<file path="src/rtl/nuc_coef_sched_if.sv">
// Burst-read command channel from the coefficient scheduler to the memory read mover.
interface nuc_coef_sched_if;
  logic        tvalid;
  logic        tready;
  logic [31:0] addr;
  logic [22:0] btt;
  logic        sel;

  modport master (output tvalid, output addr, output btt, output sel, input tready);
  modport slave  (input tvalid, input addr, input btt, input sel, output tready);
endinterface

</file>
<file path="src/rtl/nuc_coef_sched.sv">
// Frame-synchronous scheduler issuing interleaved gain/offset burst reads for the NUC path,
// throttled by a burst-pair credit counter.
module nuc_coef_sched #(
  parameter int FRAME_WORDS     = 40960,
  parameter int BURST_WORDS     = 256,
  parameter int MAX_OUTSTANDING = 4
) (
  input  logic                     axis_aclk,
  input  logic                     axis_areset,
  input  logic                     enable,
  input  logic [31:0]              gain_base,
  input  logic [31:0]              ofst_base,
  input  logic                     frame_start,
  nuc_coef_sched_if.master         m_cmd,
  input  logic                     pair_done,
  output logic                     busy,
  output logic                     frame_done,
  output logic                     overrun
);

  localparam int              NB          = (FRAME_WORDS + BURST_WORDS - 1) / BURST_WORDS;
  localparam int              LAST_WORDS  = FRAME_WORDS - (NB - 1) * BURST_WORDS;
  localparam int              KW          = $clog2(NB + 1);
  localparam logic [KW-1:0]   K_LAST      = KW'(NB - 1);
  localparam logic [31:0]     BURST_BYTES = 32'(BURST_WORDS * 4);
  localparam logic [22:0]     FULL_BTT    = 23'(BURST_WORDS * 4);
  localparam logic [22:0]     LAST_BTT    = 23'(LAST_WORDS * 4);
  localparam logic [3:0]      MAX_OUT     = 4'(MAX_OUTSTANDING);

  typedef enum logic [1:0] {IDLE, ISSUE_GAIN, ISSUE_OFST, WAIT_DONE} state_t;

  state_t        state_q, state_d;
  logic [KW-1:0] k_q, k_d;
  logic [31:0]   off_q, off_d;
  logic [31:0]   gain_base_q, gain_base_d;
  logic [31:0]   ofst_base_q, ofst_base_d;
  logic [3:0]    out_q, out_d;
  logic          tvalid_q, tvalid_d;
  logic [31:0]   addr_q, addr_d;
  logic [22:0]   btt_q, btt_d;
  logic          sel_q, sel_d;
  logic          busy_q, busy_d;
  logic          frame_done_q, frame_done_d;
  logic          overrun_q, overrun_d;
  logic          hs, cred_inc, cred_dec;

  always_comb begin
    hs       = tvalid_q && m_cmd.tready;
    cred_inc = hs && (state_q == ISSUE_OFST);
    cred_dec = pair_done && (out_q != 4'd0);

    out_d = out_q;
    if (cred_inc && !cred_dec)
      out_d = out_q + 4'd1;
    else if (!cred_inc && cred_dec)
      out_d = out_q - 4'd1;

    state_d      = state_q;
    k_d          = k_q;
    off_d        = off_q;
    gain_base_d  = gain_base_q;
    ofst_base_d  = ofst_base_q;
    busy_d       = busy_q;
    frame_done_d = 1'b0;
    addr_d       = addr_q;
    btt_d        = btt_q;
    sel_d        = sel_q;

    case (state_q)
      IDLE: begin
        // The cycle carrying frame_done already counts as busy for new starts.
        if (frame_start && enable && !frame_done_q) begin
          gain_base_d = gain_base;
          ofst_base_d = ofst_base;
          k_d         = '0;
          off_d       = '0;
          busy_d      = 1'b1;
          state_d     = ISSUE_GAIN;
        end
      end
      ISSUE_GAIN: begin
        if (hs)
          state_d = ISSUE_OFST;
      end
      ISSUE_OFST: begin
        if (hs) begin
          k_d     = k_q + KW'(1);
          off_d   = off_q + BURST_BYTES;
          state_d = (k_q == K_LAST) ? WAIT_DONE : ISSUE_GAIN;
        end
      end
      WAIT_DONE: begin
        if (out_q == 4'd0) begin
          frame_done_d = 1'b1;
          busy_d       = 1'b0;
          state_d      = IDLE;
        end
      end
      default: state_d = IDLE;
    endcase

    overrun_d = frame_start && ((state_q != IDLE) || frame_done_q);

    // Command outputs are precomputed for the next state so they leave a register.
    tvalid_d = (state_d == ISSUE_OFST) || ((state_d == ISSUE_GAIN) && (out_d < MAX_OUT));
    if ((state_d == ISSUE_GAIN) || (state_d == ISSUE_OFST)) begin
      sel_d  = (state_d == ISSUE_OFST);
      addr_d = ((state_d == ISSUE_OFST) ? ofst_base_d : gain_base_d) + off_d;
      btt_d  = (k_d == K_LAST) ? LAST_BTT : FULL_BTT;
    end
  end

  always_ff @(posedge axis_aclk or posedge axis_areset) begin
    if (axis_areset) begin
      state_q      <= IDLE;
      k_q          <= '0;
      off_q        <= '0;
      gain_base_q  <= '0;
      ofst_base_q  <= '0;
      out_q        <= '0;
      tvalid_q     <= 1'b0;
      addr_q       <= '0;
      btt_q        <= '0;
      sel_q        <= 1'b0;
      busy_q       <= 1'b0;
      frame_done_q <= 1'b0;
      overrun_q    <= 1'b0;
    end else begin
      state_q      <= state_d;
      k_q          <= k_d;
      off_q        <= off_d;
      gain_base_q  <= gain_base_d;
      ofst_base_q  <= ofst_base_d;
      out_q        <= out_d;
      tvalid_q     <= tvalid_d;
      addr_q       <= addr_d;
      btt_q        <= btt_d;
      sel_q        <= sel_d;
      busy_q       <= busy_d;
      frame_done_q <= frame_done_d;
      overrun_q    <= overrun_d;
    end
  end

  assign m_cmd.tvalid = tvalid_q;
  assign m_cmd.addr   = addr_q;
  assign m_cmd.btt    = btt_q;
  assign m_cmd.sel    = sel_q;
  assign busy         = busy_q;
  assign frame_done   = frame_done_q;
  assign overrun      = overrun_q;

endmodule

</file>
<file path="src/flat_wrapper.sv">
// flat-port wrapper written by rule: the top's interface ports become plain ports
module nuc_coef_sched_flat 
#(
  parameter int FRAME_WORDS     = 40960,
  parameter int BURST_WORDS     = 256,
  parameter int MAX_OUTSTANDING = 4
)
  (axis_aclk, axis_areset, enable, gain_base, ofst_base, frame_start, pair_done, busy, frame_done, overrun, m_cmd_tvalid, m_cmd_addr, m_cmd_btt, m_cmd_sel, m_cmd_tready);
  nuc_coef_sched_if m_cmd_i ();
  input  logic axis_aclk;
  input  logic axis_areset;
  input  logic enable;
  input  logic [31:0] gain_base;
  input  logic [31:0] ofst_base;
  input  logic frame_start;
  input  logic pair_done;
  output logic busy;
  output logic frame_done;
  output logic overrun;
  output wire logic [$bits(m_cmd_i.tvalid)-1:0] m_cmd_tvalid;
  output wire logic [$bits(m_cmd_i.addr)-1:0] m_cmd_addr;
  output wire logic [$bits(m_cmd_i.btt)-1:0] m_cmd_btt;
  output wire logic [$bits(m_cmd_i.sel)-1:0] m_cmd_sel;
  input wire logic [$bits(m_cmd_i.tready)-1:0] m_cmd_tready;
  assign m_cmd_tvalid = m_cmd_i.tvalid;
  assign m_cmd_addr = m_cmd_i.addr;
  assign m_cmd_btt = m_cmd_i.btt;
  assign m_cmd_sel = m_cmd_i.sel;
  assign m_cmd_i.tready = m_cmd_tready;
  nuc_coef_sched #(.FRAME_WORDS(FRAME_WORDS), .BURST_WORDS(BURST_WORDS), .MAX_OUTSTANDING(MAX_OUTSTANDING)) u_core (.axis_aclk(axis_aclk), .axis_areset(axis_areset), .enable(enable), .gain_base(gain_base), .ofst_base(ofst_base), .frame_start(frame_start), .m_cmd(m_cmd_i), .pair_done(pair_done), .busy(busy), .frame_done(frame_done), .overrun(overrun));
endmodule
</file>
<file path="config.mk">
export PLATFORM = ihp-sg13g2
export DESIGN_NAME = nuc_coef_sched_flat
export DESIGN_NICKNAME = d
export VERILOG_FILES = /design/src/rtl/nuc_coef_sched_if.sv /design/src/rtl/nuc_coef_sched.sv /design/src/flat_wrapper.sv
export SDC_FILE = /design/constraint.sdc
export NUM_CORES = 1
export LEC_CHECK = 0
export BUFFER_PORTS_ARGS = -buffer_cell sg13g2_buf_2
export CAP_MARGIN = 0
export CORE_ASPECT_RATIO = 1.4
export CORE_MARGIN = 20
export CORE_UTILIZATION = 53
export CTS_CLUSTER_DIAMETER = 200
export DETAILED_ROUTE_END_ITERATION = 6
export PLACE_DENSITY = 0.76
export SYNTH_ARGS = -nofsm -noshare
export SYNTH_HDL_FRONTEND = slang
export SYNTH_SLANG_ARGS = --single-unit
</file>
<file path="constraint.sdc">
create_clock -name axis_aclk -period 2.9 [get_ports axis_aclk]
set_clock_uncertainty 0.05 [all_clocks]
set_input_delay 0.145 -clock axis_aclk [delete_from_list [all_inputs] [get_ports axis_aclk]]
set_output_delay 0.145 -clock axis_aclk [all_outputs]
set_load 0.02 [all_outputs]
</file>
==> impl_results.md, run 1 <==
* Clock Pin Slew Worst Setup and Hold Paths at 30 ps
* Yosys Warn Count at 1
* Main synth FF type: dfrbpq_1
* Global Route Usage Sum at 10.4%
* Actual slew at the worst max-slew pin at 318 ps
* Worst path required time at 3090 ps
* Die height at 255 µm
* Largest stage delay on the critical path at 210 ps
* Psw at 3410 µW
* Post-route cell area at 22000 µm²
* Pins over their fanout limit at 1
* Wire length on Metal4 at 2520 µm
* Final setup fails at 0
* Worst min-delay path category: primary input to register
* Synth Cell Area at 17500 µm²
* Layout Cells excl Fill at 1476
* CTS tree: done
* N_diodes at 0
* Clock share of power at 22.1%
* Core footprint at 32400 µm²
* Die width at 193 µm
* Pint at 7470 µW
* Initial Utilization at 53.9%
* Initial DRC count at 689
* Htree depth at 5
* Top Ports at 130
* Largest net degree at the start of global routing at 17
* DP Area at 19100 µm²
* First-pass DRT Iterations at 4
* Top cells by area, synth: dfrbpq_1 (41%), mux2_1 (8.7%), o21ai_1 (5.4%)
* Clock Sinks at 148
* Crit Path Max Fanout at 8
* Sw frac at 31.3%
* Most Frequent Cell on Critical Path: a21oi_1
* Synthesis-to-layout area growth at 25.6%
* Die area at 49300 µm²
* FP Rows at 56
* Share of the synthesized area in the top cell type at 41.5%
* Max-slew headroom at 87.3%
* Share of layout cells above drive strength 1 at 15.2%
* Most frequent cell after synthesis: dfrbpq_1
* Synth area leader: dfrbpq_1
* Register area share after synthesis at 41.5%
* Placer Congestion at 0.530
* Synthesized flop and latch total at 148
* Synth top cells by count: dfrbpq_1 (148), o21ai_1 (104), nand2_1 (92)
* Wire length on Metal2 at 20200 µm
* Mapped Cells at 1124
* Post-synth cell types at 35
* Vias at 9224
* DR WL Metal3 at 16200 µm
* Crit-path cells: or3_1 > nor2_2 > buf_8 > buf_4 > buf_1 > a22oi_1 > buf_2 > nor4_1 > a21oi_1 > nand3_1 > buf_4 > nand4_1 > o21ai_1 > a221oi_1 > buf_1 > nor3_2 > a21oi_1 > xor2_1 > a21oi_1
* R2R Setup Slk at 210 ps
* Status: complete, but fails checks
* DR vias/cell at 6.25
* Port Buffer Count at 107
* Max Cap Viol at 0
* Global-route wire length before repair at 59900 µm
* Failing checks: max-fanout violations
* DR top layer: Metal5
* # nets final at 1536
* Antenna Nets Post-Route at 0
* Slew Viols, Final at 0
* F_max at 0.372 GHz
* Gr ovfl total at 0
* Vias in the first global route at 9019
* CP Launch Type: register
* Combinational Power Share at 39.6%
* Peak VDD IR at 9.31 mV
* Fin. Hold Viols at 0
* Initial antenna violation count at 0
* DRC at 0
* Worst path arrival time at 2880 ps
* Wire length per cell at 26.4 µm
* LEAKAGE at 0.826 µW
* Post-Route WL at 38900 µm
* Dpl cells at 1329
* Seq pwr share at 38.3%
* Hpwl dp at 29100 µm
* Min Hold Slack at 30.3 ps
* CTS Buffer Depth at 3
* Pwr Density at 495 nW/µm²
* Insertion delay to the later sink of the worst-skew pair at 370 ps
* CTS Buf Count at 49
* Crit Path Category: register to register
* Crit path time final at 2690 ps
* Final period util at 92.6%
* CTS root buf: buf_8
* Tap Cells at 0
* Post-synthesis area per instance at 15.6 µm²
* Slowest cell on crit path: dfrbpq_2
* Final Core Density at 67.8%
* Setup crit end kind: register
[per-layer routing]
metal	global-route usage [%]	up-vias
Metal1	-	4695
Metal2	26.7	4184
Metal3	15.5	341
Metal4	0.596	4
Metal5	0	-
[layout by cell type, fill, tap and decap left out, drive strengths merged]
master and n:
a21o 26, a22oi 24, or3 9, a21oi 77
xnor2 49, a221oi 25, dlygate4sd3 59, tielo 22
nand4 11, inv 72, nor2 90, nand2b 24
nand3 32, nor2b 16, o21ai 104, dfrbpq 148
xor2 18, nand2 92, mux4 10, mux2 84
and4 6, nor3 36, buf 366, and2 28
or4 2, nand3b 9, and3 6, nor4 12
or2 19
[final cells by class]
class	count	area [µm²]
clock buffer	49	1500
clock inverter	12	65.3
fill	1522	10400
inverter	60	330
multi-input combinational	809	9020
sequential	148	7260
tie	22	160
timing repair buffer	376	3630
[repair_timing]
| item | 4_1_cts | 5_1_grt |
|---|---|---|
| endpoints found under the setup margin | 1 | 12 |
| hold buffers | 59 | 0 |
| hold endpoints to repair | 61 | 0 |
| setup buffers | 2 | 27 |
| pin swaps | 1 | 18 |
| gates resized for setup | 0 | 41 |
[worst paths after layout]
path	startpoint	end	cells past startpoint
min in group asynchronous	axis_areset	u_core.ofst_base_q[16]	2
max	u_core.state_q[0]	u_core.m_cmd.addr[29]	19
min	gain_base[19]	u_core.gain_base_q[19]	5
min reg2reg	u_core.m_cmd.addr[12]	u_core.m_cmd.addr[12]	2
max in group asynchronous	axis_areset	u_core.m_cmd.addr[4]	5
max reg2reg	u_core.state_q[0]	u_core.m_cmd.addr[29]	19
[flip-flops by register name, summed over array words and instances (netlist names), 2 cells and up]
signal and flops:
u_core.ofst_base_q 32, u_core.gain_base_q 32, u_core.out_q 4, u_core.k_q 8
u_core.state_q 2, u_core.off_q 32, u_core.m_cmd.addr 32
[stage by stage]
stage               setup WS (ps)  setup TNS, ps  total power [µW]
floorplan                     419              0              7080
global placement             40.2              0              8120
detailed placement           28.2              0              8200
CTS                          15.7              0             10700
global route                -8.38          -13.5             11500
finish                        213              0             10900
[critical path: cells and delay by family (launching register included)]
kind,cells,cell delay (ps)
AND/OR/NAND/NOR,6,790
flip-flops,1,210
XOR/XNOR,1,120
buffers and inverters,6,670
AO/OA/AOI/OAI,6,730
[power by group through the flow]
stage	registers, µW	logic (µW)	clock network [µW]
global placement	4170	3950	0
floorplan	4190	2890	0
detailed placement	4180	4020	0
finish	4170	4310	2400
CTS	4170	4120	2410
global route	4230	4710	2510
[logic make-up (layout without fill, tap and decap cells)]
| logic type | count (synthesis) | after routing | share of synthesized area [%] |
|---|---|---|---|
| AOI/OAI and AO/OA | 256 | 256 | 14.9 |
| DFF | 148 | 148 | 41.5 |
| xor gates and xnor gates | 67 | 67 | 5.56 |
| muxes | 94 | 94 | 10.9 |
| buffers and inverters | 166 | 497 | 7.43 |
| and+or+nand+nor | 392 | 392 | 19.7 |
| other | 1 | 22 | 0.0415 |
(Power assumes the default switching activity.)
==> inputs of run 2 (changes only) <==
Settings changed: REMOVE_ABC_BUFFERS from default to 1.
==> impl_results.md, run 2 (synthesis gave the netlist of run 1 again) <==
* Worst path arrival time at 2970 ps (+90 ps)
* Top Ports at 130 (unchanged)
* DR vias/cell at 6.50 (+4.0%)
* Initial antenna violation count at 0 (unchanged)
* CP Launch Type: register
* Port Buffer Count at 107 (unchanged)
* Slew Viols, Final at 0 (unchanged)
* CTS Buffer Depth at 3 (unchanged)
* Setup crit end kind: register
* Htree depth at 5 (unchanged)
* Failing checks: max-fanout violations
* Wire length per cell at 27.3 µm (+3.6%)
* Global-route wire length before repair at 60000 µm (about the same)
* Hpwl dp at 29300 µm (+0.49%)
* Insertion delay to the later sink of the worst-skew pair at 370 ps (about the same)
* DRC at 0 (unchanged)
* Worst path required time at 3070 ps (-20 ps)
* Largest net degree at the start of global routing at 17 (unchanged)
* Post-route cell area at 21500 µm² (-2.0%)
* Crit-path cells: buf_2 > nand2b_1 > mux2_2 > mux2_1 > a22oi_1 > buf_1 > a221oi_1 > nand3b_1 > nand3_1 > nand4_1 > o21ai_1 > buf_2 > nand3b_1 > nor2b_2 > nand2b_1 > mux2_1 > a221oi_1
* First-pass DRT Iterations at 5 (+1)
* Fin. Hold Viols at 0 (unchanged)
* Final setup fails at 0 (unchanged)
* Antenna Nets Post-Route at 0 (unchanged)
* Peak VDD IR at 10.9 mV (+17%)
* Die width at 193 µm (unchanged)
* Commonest non-fill, non-tap cells in the layout: dfrbpq_1 (146), buf_2 (133), buf_1 (127), o21ai_1 (104), nand2_1 (90)
* Placer Congestion at 0.506 (-4.5%)
* Core footprint at 32400 µm² (unchanged)
* # nets final at 1488 (-3.1%)
* Vias in the first global route at 8961 (-0.64%)
* Clock Sinks at 148 (unchanged)
* Synthesis-to-layout area growth at 23.1%
* Commonest non-fill, non-tap cell in the layout: dfrbpq_1
* FP Rows at 56 (unchanged)
* CTS root buf: buf_8
* Clock Pin Slew Worst Setup and Hold Paths at 30 ps (about the same)
* Crit Path Max Fanout at 8 (unchanged)
* Slowest cell on crit path: a22oi_1
* Crit path time final at 2800 ps (+109 ps)
* Max-slew headroom at 86.7% (-0.57 points)
* Global Route Usage Sum at 10.4% (-0.050 points)
* LEAKAGE at 0.842 µW (+1.9%)
* Post-Route WL at 39000 µm (+0.28%)
* Share of layout cells above drive strength 1 at 14.8% (-0.40 points)
* Crit Path Category: register to register
* Max Cap Viol at 0 (unchanged)
* Vias at 9281 (+0.62%)
* Initial Utilization at 53.9% (unchanged)
* Largest stage delay on the critical path at 240 ps (+30 ps)
* CTS tree: done
* Pwr Density at 499 nW/µm² (+0.72%)
* Die area at 49300 µm² (unchanged)
* DP Area at 18700 µm² (-1.9%)
* Gr ovfl total at 0 (unchanged)
* Initial DRC count at 557 (-19%)
* N_diodes at 0 (unchanged)
* Status: complete, but fails checks
* Final period util at 96.4% (+3.7 points)
* Die height at 255 µm (unchanged)
* CTS Buf Count at 49 (unchanged)
* Worst min-delay path category: primary input to register
* F_max at 0.358 GHz (-3.9%)
* Actual slew at the worst max-slew pin at 332 ps (+14.3 ps)
* Tap Cells at 0 (unchanged)
* PnR worst setup slack at 105 ps (-109 ps)
* Pins over their fanout limit at 1 (unchanged)
* DP Worst Slack at -166 ps (-194 ps)
[run 2: cell count changes in the layout (fill, tap and decap cells not counted), sizes merged]
| cell | delta |
|---|---|
| dlygate4sd3 | -1 |
| buf | -47 |
[run 2: cell type report]
class,instances,area (µm²)
fill,1560,10900
multi-input combinational,809,8980
sequential,148,7250
timing repair buffer,328,3240
clock buffer,49,1500
inverter,60,327
tie,22,160
clock inverter,12,65.3
[run 2: through the flow]
stage | TNS (ps) | cells | util, % | power, µW | hold WS (ps)
final | 0 | 1428 | 66.4 | 10700 | 36.0
after floorplan | -221740 | 1039 | - | 7010 | 182
after detailed placement | -456 | 1282 | 57.7 | 8130 | 225
after CTS | 0 | 1404 | 65.6 | 10600 | 19.6
after global routing | -36.9 | 1428 | 66.4 | 11300 | 23.0
after global placement | 0 | 1281 | 57.7 | 8020 | 223
[run 2: routing by layer]
layer | up-vias | share of wire (%) | wire length [µm] | GRT usage, %
Metal5 | - | 0.010 | 4 | 0
Metal4 | 2 | 7.2 | 2810 | 0.810
Metal3 | 397 | 39 | 15100 | 14.2
Metal2 | 4299 | 54 | 21100 | 28.0
Metal1 | 4583 | - | - | -
[run 2: path summary, 6_finish.rpt]
kind	from	endpoint	slack, ps	cells after the start
max	u_core.state_q[1]	u_core.m_cmd.addr[28]	100	17
min	gain_base[15]	u_core.gain_base_q[15]	40	4
max reg2reg	u_core.state_q[1]	u_core.m_cmd.addr[28]	100	17
min reg2reg	u_core.m_cmd.btt[10]	u_core.m_cmd.btt[10]	230	1
max in group asynchronous	axis_areset	u_core.ofst_base_q[4]	1840	6
min in group asynchronous	axis_areset	u_core.k_q[1]	80	2
[run 2: what timing repair did]
| item | 4_1_cts | 5_1_grt |
|---|---|---|
| hold buffers | 58 | 0 |
| setup endpoints to repair | 6 | 14 |
| setup buffers | 3 | 24 |
| gates cloned | 0 | 0 |
| endpoints found under the hold margin | 61 | 0 |
| resized for setup | 2 | 19 |
| pin swaps | 2 | 20 |
[run 2: worst max-delay path: cells and delay by family (launching register included)]
| family | cells | cell delay (ps) |
|---|---|---|
| buf+inv | 3 | 420 |
| flops | 1 | 220 |
| mux | 3 | 540 |
| simple gates | 7 | 880 |
| compound gates | 4 | 570 |
[run 2: power by group]
part           internal (µW)  total, µW  switching (µW)
clock                   1650       2390             739
combinational           1860       4170            2310
sequential              3840       4180             341
total                   7350      10700            3390
==> inputs of run 3 (changes only) <==
Settings changed: ABC_AREA from default to 1, CORE_UTILIZATION 53 to 52, RECOVER_POWER from default to 100.
==> impl_results.md, run 3 <==
* DR vias/cell at 5.44 (-16%)
* Pins over their fanout limit at 1 (unchanged)
* FP Rows at 51 (-8.9%)
* Initial Utilization at 53.3% (-0.69 points)
* HP Start: gain_base[12]
* Slowest cell on crit path: dfrbpq_2
* Sw frac at 29.7% (-1.8 points)
* Worst path bufs/invs at 2 (-1)
* Vias at 8051 (-13%)
* Htree depth at 5 (unchanged)
* Post-Route WL at 32700 µm (-16%)
* Pwr Density at 506 nW/µm² (+1.4%)
* PnR worst setup slack at -359 ps (-463 ps)
* Area of the multi-input gates at 6020 µm² (-33%)
* DP Worst Slack at -241 ps (-75.4 ps)
* Top Ports at 130 (unchanged)
* Crit path time final at 3260 ps (+463 ps)
* Core footprint at 27000 µm² (-17%)
* Worst path required time at 3110 ps (+40 ps)
* Mapped Cells at 992 (-12%)
* Register area share after synthesis at 50.4% (+8.9 points)
* Routing usage on Metal4 at 0.815% (+0.0054 points)
* Die height at 237 µm (-7.1%)
* Crit Path Category: register to register
* Initial DRC count at 450 (-19%)
* Antenna Nets Post-Route at 0 (unchanged)
* LEAKAGE at 0.606 µW (-28%)
* Main synth FF type: dfrbpq_1
* CTS root buf: buf_8
* Port Buffer Count at 107 (unchanged)
* CTS Buf Count at 49 (unchanged)
* Most Frequent Cell on Critical Path: nand2_2
* DRC at 0 (unchanged)
* Die width at 181 µm (-6.7%)
* Combinational Power Share at 37.6% (-1.2 points)
* Global-route wire length before repair at 49700 µm (-17%)
* Yosys Warn Count at 1 (unchanged)
* Total Power at 10200 µW (-5.3%)
* Wire length per cell at 22.1 µm (-19%)
* Delay-heaviest family, CP: simple AND/OR/NAND/NOR gates
* Vias in the first global route at 7858 (-12%)
* Tap Cells at 0 (unchanged)
* CP Launch Type: register
* Share of layout cells above drive strength 1 at 19.0% (+4.3 points)
* Final period util at 112% (+16 points)
* Synthesis-to-layout area growth at 39.8%
* Post-synth cell types at 32 (-8.6%)
* Post-synthesis area per instance at 14.5 µm² (-6.7%)
* Worst min-delay path category: primary input to register
* Insertion delay to the later sink of the worst-skew pair at 380 ps (about the same)
* Register area at 7250 µm² (unchanged)
* Max Cap Viol at 0 (unchanged)
* CTS Buffer Depth at 3 (unchanged)
* Final Core Density at 74.4% (+8.0 points)
* Share of the synthesized area in the top cell type at 50.4% (+8.9 points)
* Fillers at 1168 (-25%)
* Commonest non-fill, non-tap cells in the layout: buf_1 (257), inv_1 (146), dfrbpq_1 (146), buf_2 (124), o21ai_1 (110)
* Worst path arrival time at 3470 ps (+500 ps)
* Grt peak-use layer: Metal2
* Gr ovfl total at 0 (unchanged)
* # nets final at 1541 (+3.6%)
* Placer Congestion at 0.540 (+6.6%)
* Crit Path Max Fanout at 6 (-2)
* Clock share of power at 23.3% (+1.1 points)
* Clock Sinks at 148 (unchanged)
* Synth Cell Area at 14400 µm² (-18%)
* Global Route Usage Sum at 10.1% (-0.32 points)
* Max-slew headroom at 89.9% (+3.1 points)
* Failing checks: max-fanout violations, negative setup slack
* Pint at 7150 µW (-2.7%)
* N_diodes at 0 (unchanged)
* Die area at 42800 µm² (-13%)
* Setup TNS at -2430 ps (-2430 ps)
* RSZ-0062 raised after global routing: yes
* Hpwl dp at 22200 µm (-24%)
* Synth area leader: dfrbpq_1
* F_max at 0.307 GHz (-14%)
* Routing usage on Metal3 at 13.7% (-0.45 points)
* Peak VDD IR at 6.76 mV (-38%)
* Final setup fails at 11 (+11)
* Crit. Startpoint: u_core.out_q[1]
* Fin. Hold Viols at 0 (unchanged)
* Actual slew at the worst max-slew pin at 254 ps (-78.5 ps)
* Largest net degree at the start of global routing at 17 (unchanged)
* Status: complete, but fails checks
* CTS tree: done
* Reg-to-Reg Start: u_core.out_q[1]
* Largest stage delay on the critical path at 180 ps (-60 ps)
* Synthesized flop and latch total at 148 (unchanged)
* Slew Viols, Final at 0 (unchanged)
* Commonest non-fill, non-tap cell in the layout: buf_1
* Setup crit end kind: register
* Top cells by area, synth: dfrbpq_1 (50%), o21ai_1 (6.9%), nand2_1 (6.4%)
* Most frequent cell after synthesis: dfrbpq_1
* Psw at 3020 µW (-11%)
* Clock Pin Slew Worst Setup and Hold Paths at 20 ps (about the same)
* Seq pwr share at 39.1% (about the same)
* Metal2 usage at 27.7% (-0.34 points)
* First-pass DRT Iterations at 5 (unchanged)
* Synth top cells by count: dfrbpq_1 (148), inv_1 (137), nand2_1 (126)
* Initial antenna violation count at 0 (unchanged)
## run 3: path summary, 6_finish.rpt
check	endpoint	cells after the start	slack (ps)
worst max register to register	u_core.m_cmd.addr[31]	43	-360
worst min-delay path	u_core.gain_base_q[12]	4	30
max in group asynchronous	u_core.k_q[1]	6	1690
worst max-delay path	u_core.m_cmd.addr[31]	43	-360
worst min register to register	u_core.off_q[5]	1	230
min in group asynchronous	u_core.ofst_base_q[22]	2	110
## run 3: power groups by stage
stage,registers (µW),clock network [µW],logic (µW)
after floorplan,4110,0,1850
after global placement,3980,0,3040
after detailed placement,3990,0,3120
after CTS,3970,2380,3420
after global routing,4020,2490,4250
final,3980,2370,3820
## run 3: stage by stage
step | hold slack, ps | cells | area, µm²
2_1_floorplan | 174 | 961 | 14100
3_3_place_gp | 222 | 1271 | 16600
3_5_place_dp | 223 | 1271 | 16600
4_1_cts | 2.68 | 1458 | 19700
5_1_grt | 6.84 | 1481 | 20100
6_report | 27.5 | 1481 | 20100
## run 3: cells by family after synthesis
| family | synth area share (%) |
|---|---|
| flip-flops | 50.4 |
| AND/OR/NAND/NOR | 25.3 |
| multiplexers | 1.77 |
| other | 0.0504 |
| buffers and inverters | 8.42 |
| AO/OA/AOI/OAI | 11.8 |
| XOR/XNOR | 2.32 |
## run 3: tightest hold or removal path, cell delays in order
cell and delay (ps):
buf_2 50, o21ai_1 80, buf_1 80, inv_1 20
## run 3: timing repair
item | in CTS | in global routing
setup endpoints to repair | 8 | 35
gates resized for setup | 20 | 60
hold buffers | 59 | 1
setup buffers | 67 | 46
endpoints found under the hold margin | 59 | 1
pin swaps | 18 | 28
## run 3: per-layer routing
metal,wire [µm],vias up
Metal2,18200,3614
Metal3,12500,275
Metal4,2020,2
Metal1,-,4160
Metal5,2,-
## run 3: final cells by class
| type | count | area share [%] |
|---|---|---|
| Sequential cell | 148 | 36.1 |
| Multi-Input combinational cell | 652 | 29.9 |
| Timing Repair Buffer | 459 | 21.5 |
| Clock buffer | 49 | 7.48 |
| Inverter | 139 | 3.84 |
| Tie cell | 22 | 0.794 |
| Clock inverter | 12 | 0.325 |
